## config.mk

```make
export PLATFORM = asap7
export DESIGN_NAME = regfile_writeback_arbiter
export DESIGN_NICKNAME = d
export VERILOG_FILES = /design/src/rtl/regfile_writeback_arbiter_pkg.sv /design/src/rtl/regfile_wb_fifo.sv /design/src/rtl/regfile_writeback_arbiter.sv
export SDC_FILE = /design/constraint.sdc
export NUM_CORES = 1
export LEC_CHECK = 0
export BUFFER_PORTS_ARGS = -buffer_cell BUFx2_ASAP7_75t_R
export CAP_MARGIN = 20
export CORE_ASPECT_RATIO = 1.5
export CORE_MARGIN = 1
export CORE_UTILIZATION = 57
export CORNER = TC
export DETAILED_ROUTE_END_ITERATION = 6
export GPL_ROUTABILITY_DRIVEN = 1
export PLACE_DENSITY = 0.82
export REMOVE_ABC_BUFFERS = 1
export SLEW_MARGIN = 20
export SYNTH_ARGS = -nofsm -noshare
export SYNTH_HDL_FRONTEND = slang
export SYNTH_HIERARCHICAL = 1
export SYNTH_MINIMUM_KEEP_SIZE = 0
export SYNTH_SLANG_ARGS = --single-unit
```

## constraint.sdc

```tcl
# times in ps, capacitances in fF
create_clock -name clk -period 510 [get_ports clk]
set_input_delay 76.5 -clock clk [delete_from_list [all_inputs] [get_ports clk]]
set_output_delay 76.5 -clock clk [all_outputs]
set_load 1 [all_outputs]
```

## src/rtl/regfile_writeback_arbiter_pkg.sv

```systemverilog
// Shared types and sizing helpers for the register-file writeback arbiter.
// The default widths here are the defaults of the top-level parameters.
package regfile_writeback_arbiter_pkg;

  localparam int DEF_DATA_WIDTH   = 32;
  localparam int DEF_NUM_REGS     = 16;
  localparam int DEF_SEL_WIDTH    = 4;
  localparam int DEF_B_FIFO_DEPTH = 2;

  typedef struct packed {
    logic [DEF_SEL_WIDTH-1:0]  sel;
    logic [DEF_DATA_WIDTH-1:0] data;
  } wb_req_t;

  // Occupancy counter must represent 0..depth inclusive.
  function automatic int count_width(input int depth);
    return (depth < 1) ? 1 : $clog2(depth + 1);
  endfunction

endpackage

```

## src/rtl/regfile_wb_fifo.sv

```systemverilog
// Small synchronous FIFO buffering long-latency writeback requests.
// The head is only visible once an entry is stored; nothing falls through.
module regfile_wb_fifo
  import regfile_writeback_arbiter_pkg::*;
#(
  parameter int WIDTH     = DEF_SEL_WIDTH + DEF_DATA_WIDTH,
  parameter int DEPTH     = DEF_B_FIFO_DEPTH,
  parameter int CNT_WIDTH = count_width(DEF_B_FIFO_DEPTH)
) (
  input  logic                 clk,
  input  logic                 rst_n,
  input  logic                 push,
  input  logic [WIDTH-1:0]     push_data,
  input  logic                 pop,
  output logic [WIDTH-1:0]     head_data,
  output logic [CNT_WIDTH-1:0] count
);

  localparam int PTR_WIDTH = (DEPTH > 1) ? $clog2(DEPTH) : 1;

  logic [WIDTH-1:0]     mem [DEPTH];
  logic [PTR_WIDTH-1:0] wr_ptr_reg;
  logic [PTR_WIDTH-1:0] rd_ptr_reg;
  logic [CNT_WIDTH-1:0] count_reg;
  logic                 push_ok;
  logic                 pop_ok;

  assign push_ok   = push && (count_reg < CNT_WIDTH'(DEPTH));
  assign pop_ok    = pop && (count_reg != '0);
  assign head_data = mem[rd_ptr_reg];
  assign count     = count_reg;

  function automatic logic [PTR_WIDTH-1:0] ptr_inc(input logic [PTR_WIDTH-1:0] p);
    return (p == PTR_WIDTH'(DEPTH - 1)) ? '0 : p + PTR_WIDTH'(1);
  endfunction

  always_ff @(posedge clk) begin
    if (push_ok) begin
      mem[wr_ptr_reg] <= push_data;
    end
  end

  always_ff @(posedge clk or negedge rst_n) begin
    if (!rst_n) begin
      wr_ptr_reg <= '0;
      rd_ptr_reg <= '0;
      count_reg  <= '0;
    end else begin
      if (push_ok) wr_ptr_reg <= ptr_inc(wr_ptr_reg);
      if (pop_ok)  rd_ptr_reg <= ptr_inc(rd_ptr_reg);
      if (push_ok && !pop_ok)      count_reg <= count_reg + CNT_WIDTH'(1);
      else if (pop_ok && !push_ok) count_reg <= count_reg - CNT_WIDTH'(1);
    end
  end

endmodule

```

## src/rtl/regfile_writeback_arbiter.sv

```systemverilog
// Merges single-cycle (A) and buffered long-latency (B) writebacks onto the
// register-file write port, with a pending scoreboard driving operand stalls.
module regfile_writeback_arbiter
  import regfile_writeback_arbiter_pkg::*;
#(
  parameter  int DATA_WIDTH   = DEF_DATA_WIDTH,
  parameter  int NUM_REGS     = DEF_NUM_REGS,
  parameter  int SEL_WIDTH    = DEF_SEL_WIDTH,
  parameter  int B_FIFO_DEPTH = DEF_B_FIFO_DEPTH,
  localparam int CNT_WIDTH    = count_width(B_FIFO_DEPTH)
) (
  input  logic                  clk,
  input  logic                  rst_n,
  input  logic                  in_a_valid,
  input  logic [SEL_WIDTH-1:0]  in_a_sel,
  input  logic [DATA_WIDTH-1:0] in_a_data,
  input  logic                  in_b_valid,
  output logic                  out_b_ready,
  input  logic [SEL_WIDTH-1:0]  in_b_sel,
  input  logic [DATA_WIDTH-1:0] in_b_data,
  input  logic                  in_mark_en,
  input  logic [SEL_WIDTH-1:0]  in_mark_sel,
  input  logic [SEL_WIDTH-1:0]  in_read_sel_ra,
  input  logic [SEL_WIDTH-1:0]  in_read_sel_rb,
  input  logic [SEL_WIDTH-1:0]  in_read_sel_rc,
  output logic                  out_stall,
  output logic                  out_write_en,
  output logic [SEL_WIDTH-1:0]  out_write_sel,
  output logic [DATA_WIDTH-1:0] out_write_data,
  output logic [NUM_REGS-1:0]   out_pending,
  output logic [CNT_WIDTH-1:0]  out_b_count,
  output logic                  out_err
);

  typedef struct packed {
    logic [SEL_WIDTH-1:0]  sel;
    logic [DATA_WIDTH-1:0] data;
  } req_t;

  req_t                  b_push_req;
  req_t                  b_head;
  logic [CNT_WIDTH-1:0]  b_count;
  logic                  a_active;
  logic                  mark_active;
  logic                  b_push;
  logic                  b_pop;
  logic [NUM_REGS-1:0]   set_vec;
  logic [NUM_REGS-1:0]   clr_vec;
  logic [NUM_REGS-1:0]   pending_reg;
  logic [NUM_REGS-1:0]   pending_next;
  logic                  err_reg;
  logic                  err_next;
  logic                  write_en_reg;
  logic                  write_en_next;
  logic [SEL_WIDTH-1:0]  write_sel_reg;
  logic [SEL_WIDTH-1:0]  write_sel_next;
  logic [DATA_WIDTH-1:0] write_data_reg;
  logic [DATA_WIDTH-1:0] write_data_next;

  assign a_active    = in_a_valid && (in_a_sel != '0);
  assign mark_active = in_mark_en && (in_mark_sel != '0);
  // Ready depends only on stored occupancy, so a full FIFO being popped stays not-ready.
  assign out_b_ready = (b_count < CNT_WIDTH'(B_FIFO_DEPTH));
  assign b_push      = in_b_valid && out_b_ready;
  assign b_pop       = !a_active && (b_count != '0);
  assign b_push_req  = '{sel: in_b_sel, data: in_b_data};

  regfile_wb_fifo #(
    .WIDTH     ($bits(req_t)),
    .DEPTH     (B_FIFO_DEPTH),
    .CNT_WIDTH (CNT_WIDTH)
  ) u_b_fifo (
    .clk       (clk),
    .rst_n     (rst_n),
    .push      (b_push),
    .push_data (b_push_req),
    .pop       (b_pop),
    .head_data (b_head),
    .count     (b_count)
  );

  for (genvar gi = 0; gi < NUM_REGS; gi++) begin : g_sb
    assign set_vec[gi] = mark_active && (in_mark_sel == SEL_WIDTH'(gi));
    assign clr_vec[gi] = b_pop && (b_head.sel == SEL_WIDTH'(gi));
  end

  always_comb begin
    pending_next    = (pending_reg & ~clr_vec) | set_vec;
    pending_next[0] = 1'b0;
    err_next = err_reg
             || (mark_active && pending_reg[in_mark_sel] && !clr_vec[in_mark_sel])
             || (a_active && pending_reg[in_a_sel]);
  end

  always_comb begin
    write_en_next   = 1'b0;
    write_sel_next  = write_sel_reg;
    write_data_next = write_data_reg;
    if (a_active) begin
      write_en_next   = 1'b1;
      write_sel_next  = in_a_sel;
      write_data_next = in_a_data;
    end else if (b_pop && (b_head.sel != '0)) begin
      write_en_next   = 1'b1;
      write_sel_next  = b_head.sel;
      write_data_next = b_head.data;
    end
  end

  always_ff @(posedge clk or negedge rst_n) begin
    if (!rst_n) begin
      pending_reg    <= '0;
      err_reg        <= 1'b0;
      write_en_reg   <= 1'b0;
      write_sel_reg  <= '0;
      write_data_reg <= '0;
    end else begin
      pending_reg    <= pending_next;
      err_reg        <= err_next;
      write_en_reg   <= write_en_next;
      write_sel_reg  <= write_sel_next;
      write_data_reg <= write_data_next;
    end
  end

  // Register-file write-through covers the write cycle, so the stall can drop then.
  assign out_stall = pending_reg[in_read_sel_ra] | pending_reg[in_read_sel_rb]
                   | pending_reg[in_read_sel_rc];

  assign out_write_en   = write_en_reg;
  assign out_write_sel  = write_sel_reg;
  assign out_write_data = write_data_reg;
  assign out_pending    = pending_reg;
  assign out_b_count    = b_count;
  assign out_err        = err_reg;

endmodule

```

## Word-level counts from Yosys, hierarchy flattened

Memories as Yosys holds them, arrays and structs flattened.
Cells that the tools add are included.

| word-level totals | value |
|---|---|
| memories kept | 1 |
| RAM bits | 72 |
| bits in registers | 57 |
| input bits | 93 |
| output and inout bits | 58 |
| word-level logic and storage cells | 136 |

Memories:

| memory | depth | width | read ports | clocked after memory_dff | wr ports | line | RTL |
|---|---|---|---|---|---|---|---|
| u_b_fifo.mem | 2 | 36 | 1 | 0 | 1 | regfile_wb_fifo.sv:21 | `logic [WIDTH-1:0] mem [DEPTH];` |

| cells by class | value |
|---|---|
| reduce and logical (&&, ||, !) cells | 58 |
| multiplexer cells | 24 |
| equality and inequality tests | 30 |
| magnitude comparators | 6 |
| bitwise logic cells | 5 |
| add/subtract/negate cells | 4 |

Operator list:

| kind | count |
|---|---|
| 4-bit == test (second input constant) | 16 |
| 32-bit 2-to-1 mux | 2 |
| 1-bit logical AND | 44 |
| 4-bit by 3-bit == test with 1-bit output (second input constant) | 8 |
| 4-bit by 5-bit less-than comparator with 1-bit output (second input constant) | 5 |
| 1-bit binary-select mux with 4-bit select | 6 |
| 16-bit bitwise AND | 1 |
| 4-bit by 2-bit == test with 1-bit output (second input constant) | 4 |
| 16-bit inverter | 1 |
| 16-bit OR | 1 |
| 1-bit 2-to-1 mux | 12 |
| 4-bit nonzero test | 3 |
| 4-bit by 1-bit == test with 1-bit output (second input constant) | 2 |
| 4-bit zero test | 2 |
| 4-bit 2-to-1 mux | 2 |
| 2-bit nonzero test | 3 |
| 1-bit zero test | 4 |
| 2-bit 2-to-1 mux | 2 |
| 1-bit adder (second input constant) | 2 |
| 2-bit by 1-bit adder with 2-bit output (second input constant) | 1 |
| 1-bit logical OR | 2 |
| 2-bit less-than comparator (second input constant) | 1 |
| 1-bit OR | 2 |
| 2-bit by 1-bit subtractor with 2-bit output (second input constant) | 1 |

## Logic depth before layout (Yosys ltp)

Gate-level depths: netlist of the first run.

| logic depth | value |
|---|---|
| depth in word-level cells | 11 |
| mapped depth | 12 |
| gate-level depth less buffers | 9 |

## Cells and area by module

Netlist of the first run, hierarchy kept.

Modules (own cells, without submodules):

| module | area an instance (µm²) | seq. area each (µm²) | cells an instance | times used |
|---|---|---|---|---|
| regfile_writeback_arbiter | 56.031 | 20.091 | 479 | 1 |
| regfile_wb_fifo | 49.310 | 22.512 | 371 | 1 |

## Worst setup path after synthesis of the first run

OpenSTA, ideal clock, no wires.

| timing | value |
|---|---|
| kind | register to register |
| start | register u_b_fifo.rd_ptr_reg |
| end | register err_reg, in the netlist out_err |
| clock period less this slack | 374.7 ps |
| slack | 135.3 ps |
| cell stages (with the launch flop) | 12 |
| arrival time | 366.0 ps |
| library setup time | 8.7 ps |
| buffers on the path | 3 |
| data required time | 501.3 ps |
| cells stage by stage | DFFASRHQNx1 -> BUFx2 -> BUFx3 -> NAND2x1 -> OA21x2 -> BUFx2 -> XOR2x2 -> OR3x1 -> OR4x1 -> AO22x1 -> OR3x1 -> AO221x1 |

RTL lines:

| element | line | RTL |
|---|---|---|
| start, declared | regfile_wb_fifo.sv:23 | `logic [PTR_WIDTH-1:0] rd_ptr_reg;` |
| start signal, assigned | regfile_wb_fifo.sv:50 | `if (pop_ok) rd_ptr_reg <= ptr_inc(rd_ptr_reg);` |
| end signal, assigned | regfile_writeback_arbiter.sv:119 | `err_reg <= err_next;` |
| end, declared | regfile_writeback_arbiter.sv:51 | `logic err_reg;` |

## Worst setup path after layout of the first run

| timing | value |
|---|---|
| start | register pending_reg[13], in the netlist out_pending[13] |
| end | output out_stall |

| between the ends | value |
|---|---|
| cells in the longest elaborated chain, start to end | 4 |
| elaborated cells on any way between the ends | 8 |
| those cells by class | 6 x mux; 2 x bitwise |

Ends and longest elaborated chain:

| element | line | RTL |
|---|---|---|
| start, declared | regfile_writeback_arbiter.sv:49 | `logic [NUM_REGS-1:0] pending_reg;` |
| start signal, assigned | regfile_writeback_arbiter.sv:118 | `pending_reg <= pending_next;` |
| 1-bit binary-select mux with 4-bit select | regfile_writeback_arbiter.sv:127 | `assign out_stall = pending_reg[in_read_sel_ra] \| pending_reg[in_read_sel_rb]` |
| 1-bit 2-to-1 mux (implied by the code) | regfile_writeback_arbiter.sv:127 |  |
| 1-bit OR | regfile_writeback_arbiter.sv:127 |  |
| 1-bit OR (*) | regfile_writeback_arbiter.sv:128 | `\| pending_reg[in_read_sel_rc];` |
| end, declared | regfile_writeback_arbiter.sv:26 | `output logic out_stall,` |

Every way passes the cells marked *; elsewhere a longest branch is shown, timed or not. The select of a mux whose other input is x is not followed.

==> flow_metrics.tcl, run 1 <==
set metrics [dict create \
    dr.pass1.iters 4 \
    postLayoutCoreUtil 0.677 \
    postCtsSetupBuffers 0 \
    grt_pass1_vias 7582 \
    initial_core_util 0.578 \
    grt_use_total 0.113 \
    clkTransAtPathRegs_ps 15 \
    avgSynthCellArea_sq_um 0.124 \
    die_w_um 13.1 \
    ant_nets 0 \
    grt_pass1_wl_um 3560 \
    end_kind "primary output" \
    syn_inst 850 \
    setup_violations 0 \
    ctsHoldBuffers 0 \
    ys_seq_elements 129 \
    area_growth_pct 17.2 \
    p_per_area_nw_per_um2 15200 \
    synth-adder-area-share 0 \
    nNetsFinal 1114 \
    grt_overflow 0 \
    die-height_um 18.6 \
    synth_comb_area_leader "compound AO/OA/AOI/OAI gates" \
    relSlewSlack 0.439 \
    dieArea_sq_um 244 \
    maxCapViolations 0 \
    postSynth.asyncResetShare 0.442 \
    regMostFlops "u_b_fifo/mem" \
    num_antenna_cells 0 \
    io_pins 151 \
    wl_m3_um 1240 \
    dp.cells 1124 \
    largest_reg_flops 72 \
    gp_congestion 0.541 \
    critPathMaxFanout 6 \
    fin_crit_sh 0.829 \
    numCtsBuffers 17 \
    tightest_slew_ps 179 \
    cts_tree "done" \
    status "finished, final reports clean" \
    yosysWarnings 33 \
    num_rows 61 \
    wl_per_cell_um 1.98 \
    wl_m4_um 219 \
    wl_um 2290 \
    grt_max_degree 44 \
    fin_area_sq_um 123 \
    finClkSkew_ps 6.91 \
    peakVddDrop_mv 6.27 \
    clk_latency_ps 84 \
    synth_xor_area_frac 0.00761 \
    drt-initial-drc-count 213 \
    slew_violations 0 \
    ys_dominant_reg_cell "DFFHQNx1" \
    stdcell_count 1156 \
    syn_area_sq_um 105 \
    synth-compound-area-share 0.241 \
    wirelength_m2_um 708 \
    core_sq_um 182 \
    startpoint_type "flip-flop" \
    dpl.hpwl_um 1650 \
    cts_root_buffer "BUFx4" \
    cts.sinks 129 \
    worstPathArrival_ps 346 \
    timing.final.hold_violations 0 \
    layout_min_cycle_time_ps 423 \
    critPathRequiredTime_ps 434 \
    io_buffer_count 149 \
    synthSimpleGateAreaFrac 0.241 \
    cts_buffer_depth 2 \
    dpl-instance-area_sq_um 117 \
    drive_above_1_share 0.345 \
    timing.hold.ws_ps 6.33 \
    min_path_type "in -> async" \
    final_common_cell "BUFx2" \
    vias 8090 \
    yosysUniqueCellTypes 34 \
    fmax_mhz 2370 \
    p_leak_nw 90.7 \
    layout_common_cells "150 x BUFx2, 116 x INVx1, 79 x NOR2x1" \
    cts_max_level 4 \
    critical_path_class "reg -> out" \
    grt_setup_unrepaired "no" \
    drc_errors 0 \
    seq_area_frac_synth 0.404 \
    ctsResizeCount 0 \
    via_per_inst 7.00 \
]
[cells in the mapped netlist, types with 3 or more instances]
| master | count | area, sq um |
|---|---|---|
| DFFHQNx1 | 72 | 21.0 |
| OR3x1 | 72 | 6.30 |
| AO32x1 | 16 | 1.87 |
| AND2x2 | 8 | 0.700 |
| OA211x2 | 34 | 3.97 |
| OA21x2 | 74 | 7.55 |
| BUFx3 | 7 | 0.612 |
| BUFx2 | 50 | 3.65 |
| DFFASRHQNx1 | 57 | 21.6 |
| OR4x1 | 9 | 0.919 |
| AO21x2 | 34 | 3.47 |
| AO22x1 | 6 | 0.787 |
| BUFx12f | 5 | 1.31 |
| BUFx6f | 3 | 0.437 |
| AO221x1 | 3 | 0.437 |
| AO21x1 | 75 | 6.56 |
| AND3x1 | 36 | 3.15 |
| AO33x2 | 3 | 0.437 |
| NAND2x1 | 75 | 6.56 |
| INVx1 | 114 | 4.99 |
| XOR2x2 | 3 | 0.481 |
| NOR2x1 | 79 | 6.91 |
[worst paths after layout]
path                       slack, ps                             from  cells past startpoint                             to
setup / recovery                  87        out_pending[13]$_DFF_PN0_                      6                      out_stall
hold / removal                     6                            rst_n                      1         out_write_en$_DFF_PN0_
setup reg to reg                 112  u_b_fifo/rd_ptr_reg$_DFFE_PN0P_                      9              out_err$_DFF_PN0_
hold reg to reg                   67    u_b_fifo/mem[1][14]$_DFFE_PP_                      2  u_b_fifo/mem[1][14]$_DFFE_PP_
max in group asynchronous        385                            rst_n                      2  out_write_data[8]$_DFFE_PN0P_
min in group clk                  17                    in_b_data[16]                      2  u_b_fifo/mem[0][16]$_DFFE_PP_
[stage by stage]
stage | TNS (ps) | power, mW | setup WS [ps]
finish | 0 | 1.87 | 87.3
CTS | 0 | 1.87 | 88.6
floorplan | -7612 | 1.34 | -212
global route | 0 | 1.93 | 79.6
detailed placement | 0 | 1.51 | 123
global placement | 0 | 1.50 | 128
[report_power, final]
part           internal, mW  leakage, nW  switching [mW]
sequential            0.564         26.7           0.126
clock                 0.240         9.08           0.123
combinational         0.428         54.9           0.393
total                  1.23         90.7           0.643
[logic make-up (layout without fill, tap and decap cells)]
family          count (synthesis)  count (layout)
flops                         129             129
simple gates                  286             286
other cells                     3              58
xor+xnor                        5               5
compound gates                248             248
buf+inv                       179             308
[critical path: stages (launching register included)]
cell and delay [ps]:
DFFASRHQNx1 90, NAND2x1 14, OA211x2 37, OR3x1 32
AO33x2 41, OR3x1 29, BUFx2 20
[layer usage]
| metal | part of all wire | global-route usage | vias to the layer above |
|---|---|---|---|
| M6 | 0 | 0 | 0 |
| M5 | 0.052 | 0.0413 | 0 |
| M4 | 0.096 | 0.0322 | 111 |
| M2 | 0.31 | 0.221 | 4338 |
| M1 | - | - | 3129 |
| M7 | 0 | 0 | - |
| M3 | 0.54 | 0.255 | 512 |
[final cells by class]
cell class	count	area, sq um
well taps	122	3.56
clock buffers	27	5.80
multi-input cells	539	51.6
flip-flops and latches	129	42.6
tie cells	58	2.54
fillers	978	58.9
inverters	114	4.99
clock inverters	5	0.335
repair buffers	162	12.0
(Power assumes the default switching activity.)
==> inputs of run 2 (changes only) <==
==> constraint.sdc (replaced) <==
# times in ps, capacitances in fF
create_clock -name clk -period 395 [get_ports clk]
set_input_delay 59.25 -clock clk [delete_from_list [all_inputs] [get_ports clk]]
set_output_delay 59.25 -clock clk [all_outputs]
set_load 1 [all_outputs]
==> flow_metrics.tcl, run 2 (synthesis gave the netlist of run 1 again) <==
set metrics [dict create \
    status "finished with violations" \
    violations "negative setup slack" \
    fmax_mhz 2520 \
    power.internal_mw 1.55 \
    ant_nets 0 \
    end_kind "primary output" \
    p_leak_nw 94.7 \
    maxCapViolations 0 \
    clkTransAtPathRegs_ps 16 \
    wl_per_cell_um 1.95 \
    io_buffer_count 149 \
    wl_um 2370 \
    switching_share 0.357 \
    layout_common_cells "184 x BUFx2, 113 x INVx1, 79 x NOR2x1" \
    cts.sinks 129 \
    largest_reg_flops 72 \
    via_per_inst 6.91 \
    grt_max_degree 53 \
    final_common_cell "BUFx2" \
    cts_tree "done" \
    ff2ff_setup_slack_ps 36 \
    setup_violations 1 \
    nNetsFinal 1169 \
    drc_errors 0 \
    crit_path_start "out_pending[3]$_DFF_PN0_" \
    cp_common_cell "OR3x1" \
    fin_setup_tns_ps -2.61 \
    grt_use_total 0.117 \
    fin_area_sq_um 127 \
    stdcell_count 1211 \
    grt_pass1_wl_um 3650 \
    dpl.hpwl_um 1660 \
    combPwrFrac 0.476 \
    cpMaxStageDelayCell "DFFASRHQNx1" \
    slew_violations 0 \
    relSlewSlack 0.489 \
    dp.cells 1126 \
    seq_power_share 0.358 \
    io_pins 151 \
    grt_pass1_vias 7738 \
    clk_latency_ps 83 \
    num_rows 61 \
    numCtsBuffers 17 \
    die_w_um 13.1 \
    timing.final.hold_violations 0 \
    peakVddDrop_mv 8.29 \
    num_antenna_cells 0 \
    min_path_type "in -> async" \
    path_cells "BUFx6f -> NAND2x1 -> OA211x2 -> OR3x1 -> AO33x2 -> OR3x1 -> BUFx3" \
    grt_overflow 0 \
    dieArea_sq_um 244 \
    dr.pass1.iters 4 \
    setup_slack_ps -2.61 \
    postLayoutCoreUtil 0.698 \
    vias 8366 \
    slowest_delay_ps 67 \
    worstPathArrival_ps 338 \
    r2r-end "out_err$_DFF_PN0_" \
    fin_crit_sh 1.01 \
    cts_max_level 4 \
    p_clk_frac 0.167 \
    setup.worst_path.end "out_stall" \
    regMostFlops "u_b_fifo/mem" \
    layout_min_cycle_time_ps 398 \
    core_sq_um 182 \
    drive_above_1_share 0.381 \
    drt-initial-drc-count 162 \
    grt_setup_unrepaired "yes" \
    dpl-instance-area_sq_um 118 \
    critPathRequiredTime_ps 336 \
    critPathMaxFanout 4 \
    finClkSkew_ps 4.75 \
    rr_worst_depth 9 \
    initial_core_util 0.578 \
    p_per_area_nw_per_um2 18900 \
    die-height_um 18.6 \
    p_sw_mw 0.861 \
    r2r-start "u_b_fifo/rd_ptr_reg$_DFFE_PN0P_" \
    gp_congestion 0.556 \
    critical_path_class "reg -> out" \
    startpoint_type "flip-flop" \
    cts_buffer_depth 2 \
    cts_root_buffer "BUFx4" \
    tightest_slew_ps 164 \
    area_growth_pct 20.9 \
]
## run 2: worst min path at each step
stage                                        startpoint                              to
after floorplan                                   rst_n               out_err$_DFF_PN0_
after global placement    u_b_fifo/mem[1][22]$_DFFE_PP_   u_b_fifo/mem[1][22]$_DFFE_PP_
after detailed placement   u_b_fifo/mem[1][6]$_DFFE_PP_    u_b_fifo/mem[1][6]$_DFFE_PP_
after CTS                                 in_b_data[30]   u_b_fifo/mem[0][30]$_DFFE_PP_
after global routing                              rst_n  out_write_data[30]$_DFFE_PN0P_
final                                             rst_n          out_write_en$_DFF_PN0_
## run 2: metal layers
metal,wire length (um),vias up,share of wire,track usage
M7,0,-,0,0
M6,0,0,0,0
M5,113,0,0.048,0.0431
M4,252,106,0.11,0.0347
M3,1290,575,0.54,0.265
M2,714,4446,0.30,0.226
M1,-,3239,-,-
## run 2: stage by stage
step / setup slack (ps) / hold WS, ps / power, mW
2_1_floorplan: -327 / 38.1 / 1.73
3_3_place_gp: 44.5 / 67.1 / 1.95
3_5_place_dp: 41.2 / 67.0 / 1.96
4_1_cts: -0.233 / 0.0718 / 2.40
5_1_grt: -13.4 / -0.125 / 2.48
6_report: -2.61 / 0.394 / 2.41
## run 2: power by group through the flow
stage	registers (mW)	logic [mW]	clock network [mW]
after CTS	0.861	1.14	0.403
final	0.862	1.15	0.401
after floorplan	0.913	0.819	0
after detailed placement	0.890	1.07	0
after global routing	0.871	1.20	0.415
after global placement	0.888	1.06	0
## run 2: area by class of cell
cell class,instances,area (sq um)
tie cells,58,2.54
well taps,122,3.56
clock inverters,13,1.24
repair buffers,217,16.8
fillers,985,55.0
clock buffers,19,3.92
multi-input cells,539,51.6
flip-flops and latches,129,42.6
inverters,114,5.00
## run 2: critical path: cells and delay by family (launching register included)
family	cells	cell delay (ps)
DFF	1	67
and+or+nand+nor	3	66
buffers and inverters	2	44
AOI/OAI and AO/OA	2	76
## run 2: timing repair
item	4_1_cts	5_1_grt
endpoints found under the hold margin	19	17
endpoints found under the setup margin	1	1
pin swaps	5	0
setup buffers	15	2
hold buffers	19	17
resized for setup	2	0
==> inputs of run 3 (changes only) <==
--- a/config.mk
+++ b/config.mk
@@ -5,15 +5,16 @@
 export SDC_FILE = /design/constraint.sdc
 export NUM_CORES = 1
 export LEC_CHECK = 0
+export ABC_AREA = 1
 export BUFFER_PORTS_ARGS = -buffer_cell BUFx2_ASAP7_75t_R
 export CAP_MARGIN = 20
 export CORE_ASPECT_RATIO = 1.5
 export CORE_MARGIN = 1
-export CORE_UTILIZATION = 57
+export CORE_UTILIZATION = 58
 export CORNER = TC
 export DETAILED_ROUTE_END_ITERATION = 6
 export GPL_ROUTABILITY_DRIVEN = 1
-export PLACE_DENSITY = 0.82
+export PLACE_DENSITY = 0.83
 export REMOVE_ABC_BUFFERS = 1
 export SLEW_MARGIN = 20
 export SYNTH_ARGS = -nofsm -noshare
==> flow_metrics.tcl, run 3 <==
set metrics [dict create \
    status "finished, final reports clean" \
    ys_seq_elements 129 \
    worstPathArrival_ps 323 \
    grt_max_degree 45 \
    fin_area_sq_um 133 \
    ys_dominant_reg_cell "DFFHQNx1" \
    dpl-instance-area_sq_um 126 \
    stdcell_count 1283 \
    critical_path_class "reg -> out" \
    vias 8700 \
    synth_top_area_frac 0.189 \
    grt_pass1_vias 8269 \
    clkTransAtPathRegs_ps 14 \
    timing.final.hold_violations 0 \
    cts_root_buffer "BUFx4" \
    grt_pass1_wl_um 3780 \
    numCtsBuffers 17 \
    synth_common_cells "197 x INVx1, 149 x OAI21x1, 140 x AO21x1" \
    grt_overflow 0 \
    fillCellCount 991 \
    cp_common_cell "OA21x2" \
    synth_area_leaders "DFFASRHQNx1 19%, DFFHQNx1 18%, OAI21x1 15%, AO21x1 11%, INVx1 7.5%" \
    die_w_um 13.5 \
    dieArea_sq_um 259 \
    crit_path_start "out_pending[8]$_DFF_PN0_" \
    core_sq_um 194 \
    initial_core_util 0.590 \
    startpoint_type "flip-flop" \
    tightest_slew_ps 213 \
    cts_tree "done" \
    num_antenna_cells 0 \
    p_leak_nw 95.6 \
    critPathRequiredTime_ps 336 \
    cts_buffer_depth 2 \
    min_from "in_b_data[19]" \
    synth_most_common_cell "INVx1" \
    min_path_type "in -> reg" \
    postSynth.asyncResetShare 0.442 \
    io_buffer_count 149 \
    peakVddDrop_mv 5.67 \
    cts_max_level 4 \
    slowest_delay_ps 60 \
    wl_per_cell_um 1.87 \
    drive_above_1_share 0.277 \
    final_common_cell "INVx1" \
    critPathMaxFanout 6 \
    layout_min_cycle_time_ps 382 \
    relSlewSlack 0.335 \
    io_pins 151 \
    yosysWarnings 33 \
    layout_common_cells "194 x INVx1, 180 x BUFx2, 149 x OAI21x1" \
    end_kind "primary output" \
    drt-initial-drc-count 104 \
    path_cells "INVx1 -> OA21x2 -> OA21x2 -> OR3x1 -> AND3x1 -> NOR2x1 -> NAND3x1 -> BUFx2" \
    grt_use_total 0.114 \
    fmax_mhz 2620 \
    syn_area_sq_um 114 \
    gp_congestion 0.577 \
    cts.sinks 129 \
    nNetsFinal 1237 \
    clk_latency_ps 83 \
    seq_area_frac_synth 0.372 \
    yosysTopAreaCell "DFFASRHQNx1" \
    num_rows 63 \
    avgSynthCellArea_sq_um 0.123 \
    dpl.hpwl_um 1750 \
    dr.pass1.iters 4 \
    largest_reg_flops 72 \
    slew_violations 0 \
    ant_nets 0 \
    grt_setup_unrepaired "no" \
    regMostFlops "u_b_fifo/mem" \
    r2r-start "u_b_fifo/rd_ptr_reg$_DFFE_PN0P_" \
    p_per_area_nw_per_um2 18100 \
    fin_crit_sh 0.967 \
    dp.cells 1225 \
    finClkSkew_ps 4.83 \
    syn_inst 931 \
    area_growth_pct 16.1 \
    maxCapViolations 0 \
    die-height_um 19.2 \
    setup_violations 0 \
    wl_um 2400 \
    drc_errors 0 \
    yosysUniqueCellTypes 33 \
    cpMaxStageDelayCell "DFFASRHQNx1" \
    via_per_inst 6.78 \
]
[run 3: where the power goes]
part           internal, mW  switching [mW]
clock                 0.253           0.149
combinational         0.499           0.689
sequential            0.711          0.0982
total                  1.46           0.936
[run 3: layout make-up]
cell class,instances,area (sq um),area share
clock buffer,30,5.03,0.0379
sequential,129,42.6,0.321
timing repair buffer,195,14.9,0.112
inverter,200,8.97,0.0675
multi-input combinational,543,55.0,0.414
tie,58,2.54,0.0191
tap,126,3.67,0.0277
clock inverter,2,0.146,0.00110
[run 3: cell families after synthesis]
family	share of synthesized area
compound gates	0.375
xor+xnor	0.00293
other cells	0.00115
flops	0.372
buf+inv	0.146
simple gates	0.103
[run 3: path summary, 6_finish.rpt]
kind,end,slack [ps],cells past startpoint
max,out_stall,13,8
min,u_b_fifo/mem[1][19]$_DFFE_PP_,2,3
max reg2reg,out_write_data[29]$_DFFE_PN0P_,31,10
min reg2reg,u_b_fifo/mem[0][26]$_DFFE_PP_,60,3
max in group asynchronous,u_b_fifo/wr_ptr_reg$_DFFE_PN0P_,269,2
min in group asynchronous,out_pending[14]$_DFF_PN0_,14,1
[run 3: what timing repair did]
| action | CTS | global route |
|---|---|---|
| hold endpoints to repair | 35 | 9 |
| resized for setup | 0 | 3 |
| setup buffers | 0 | 1 |
| setup endpoints to repair | 0 | 33 |
| hold buffers | 19 | 6 |
[run 3: through the flow]
step	utilization	TNS (ps)	setup slack (ps)	power (mW)	hold WS, ps
finish	0.686	0	12.9	2.40	1.93
CTS	0.682	0	2.64	2.40	0.00387
detailed placement	0.648	0	19.4	1.99	60.6
global placement	0.648	0	25.0	1.98	59.8
floorplan	-	-21609	-308	1.74	38.1
global route	0.686	0	2.38	2.48	0.234
[run 3: per-layer routing]
| layer | track usage | wire (um) | up-vias |
|---|---|---|---|
| M4 | 0.0295 | 225 | 94 |
| M5 | 0.0389 | 106 | 0 |
| M6 | 0 | 0 | 0 |
| M7 | 0 | 0 | - |
| M2 | 0.211 | 724 | 4633 |
| M1 | - | - | 3396 |
| M3 | 0.270 | 1340 | 577 |
[run 3: critical path, delay by kind of cell, from the launching register on]
family	cells	cell delay [ps]
AND/OR/NAND/NOR	4	74
AO/OA/AOI/OAI	2	52
flip-flops	1	60
buffers and inverters	2	52
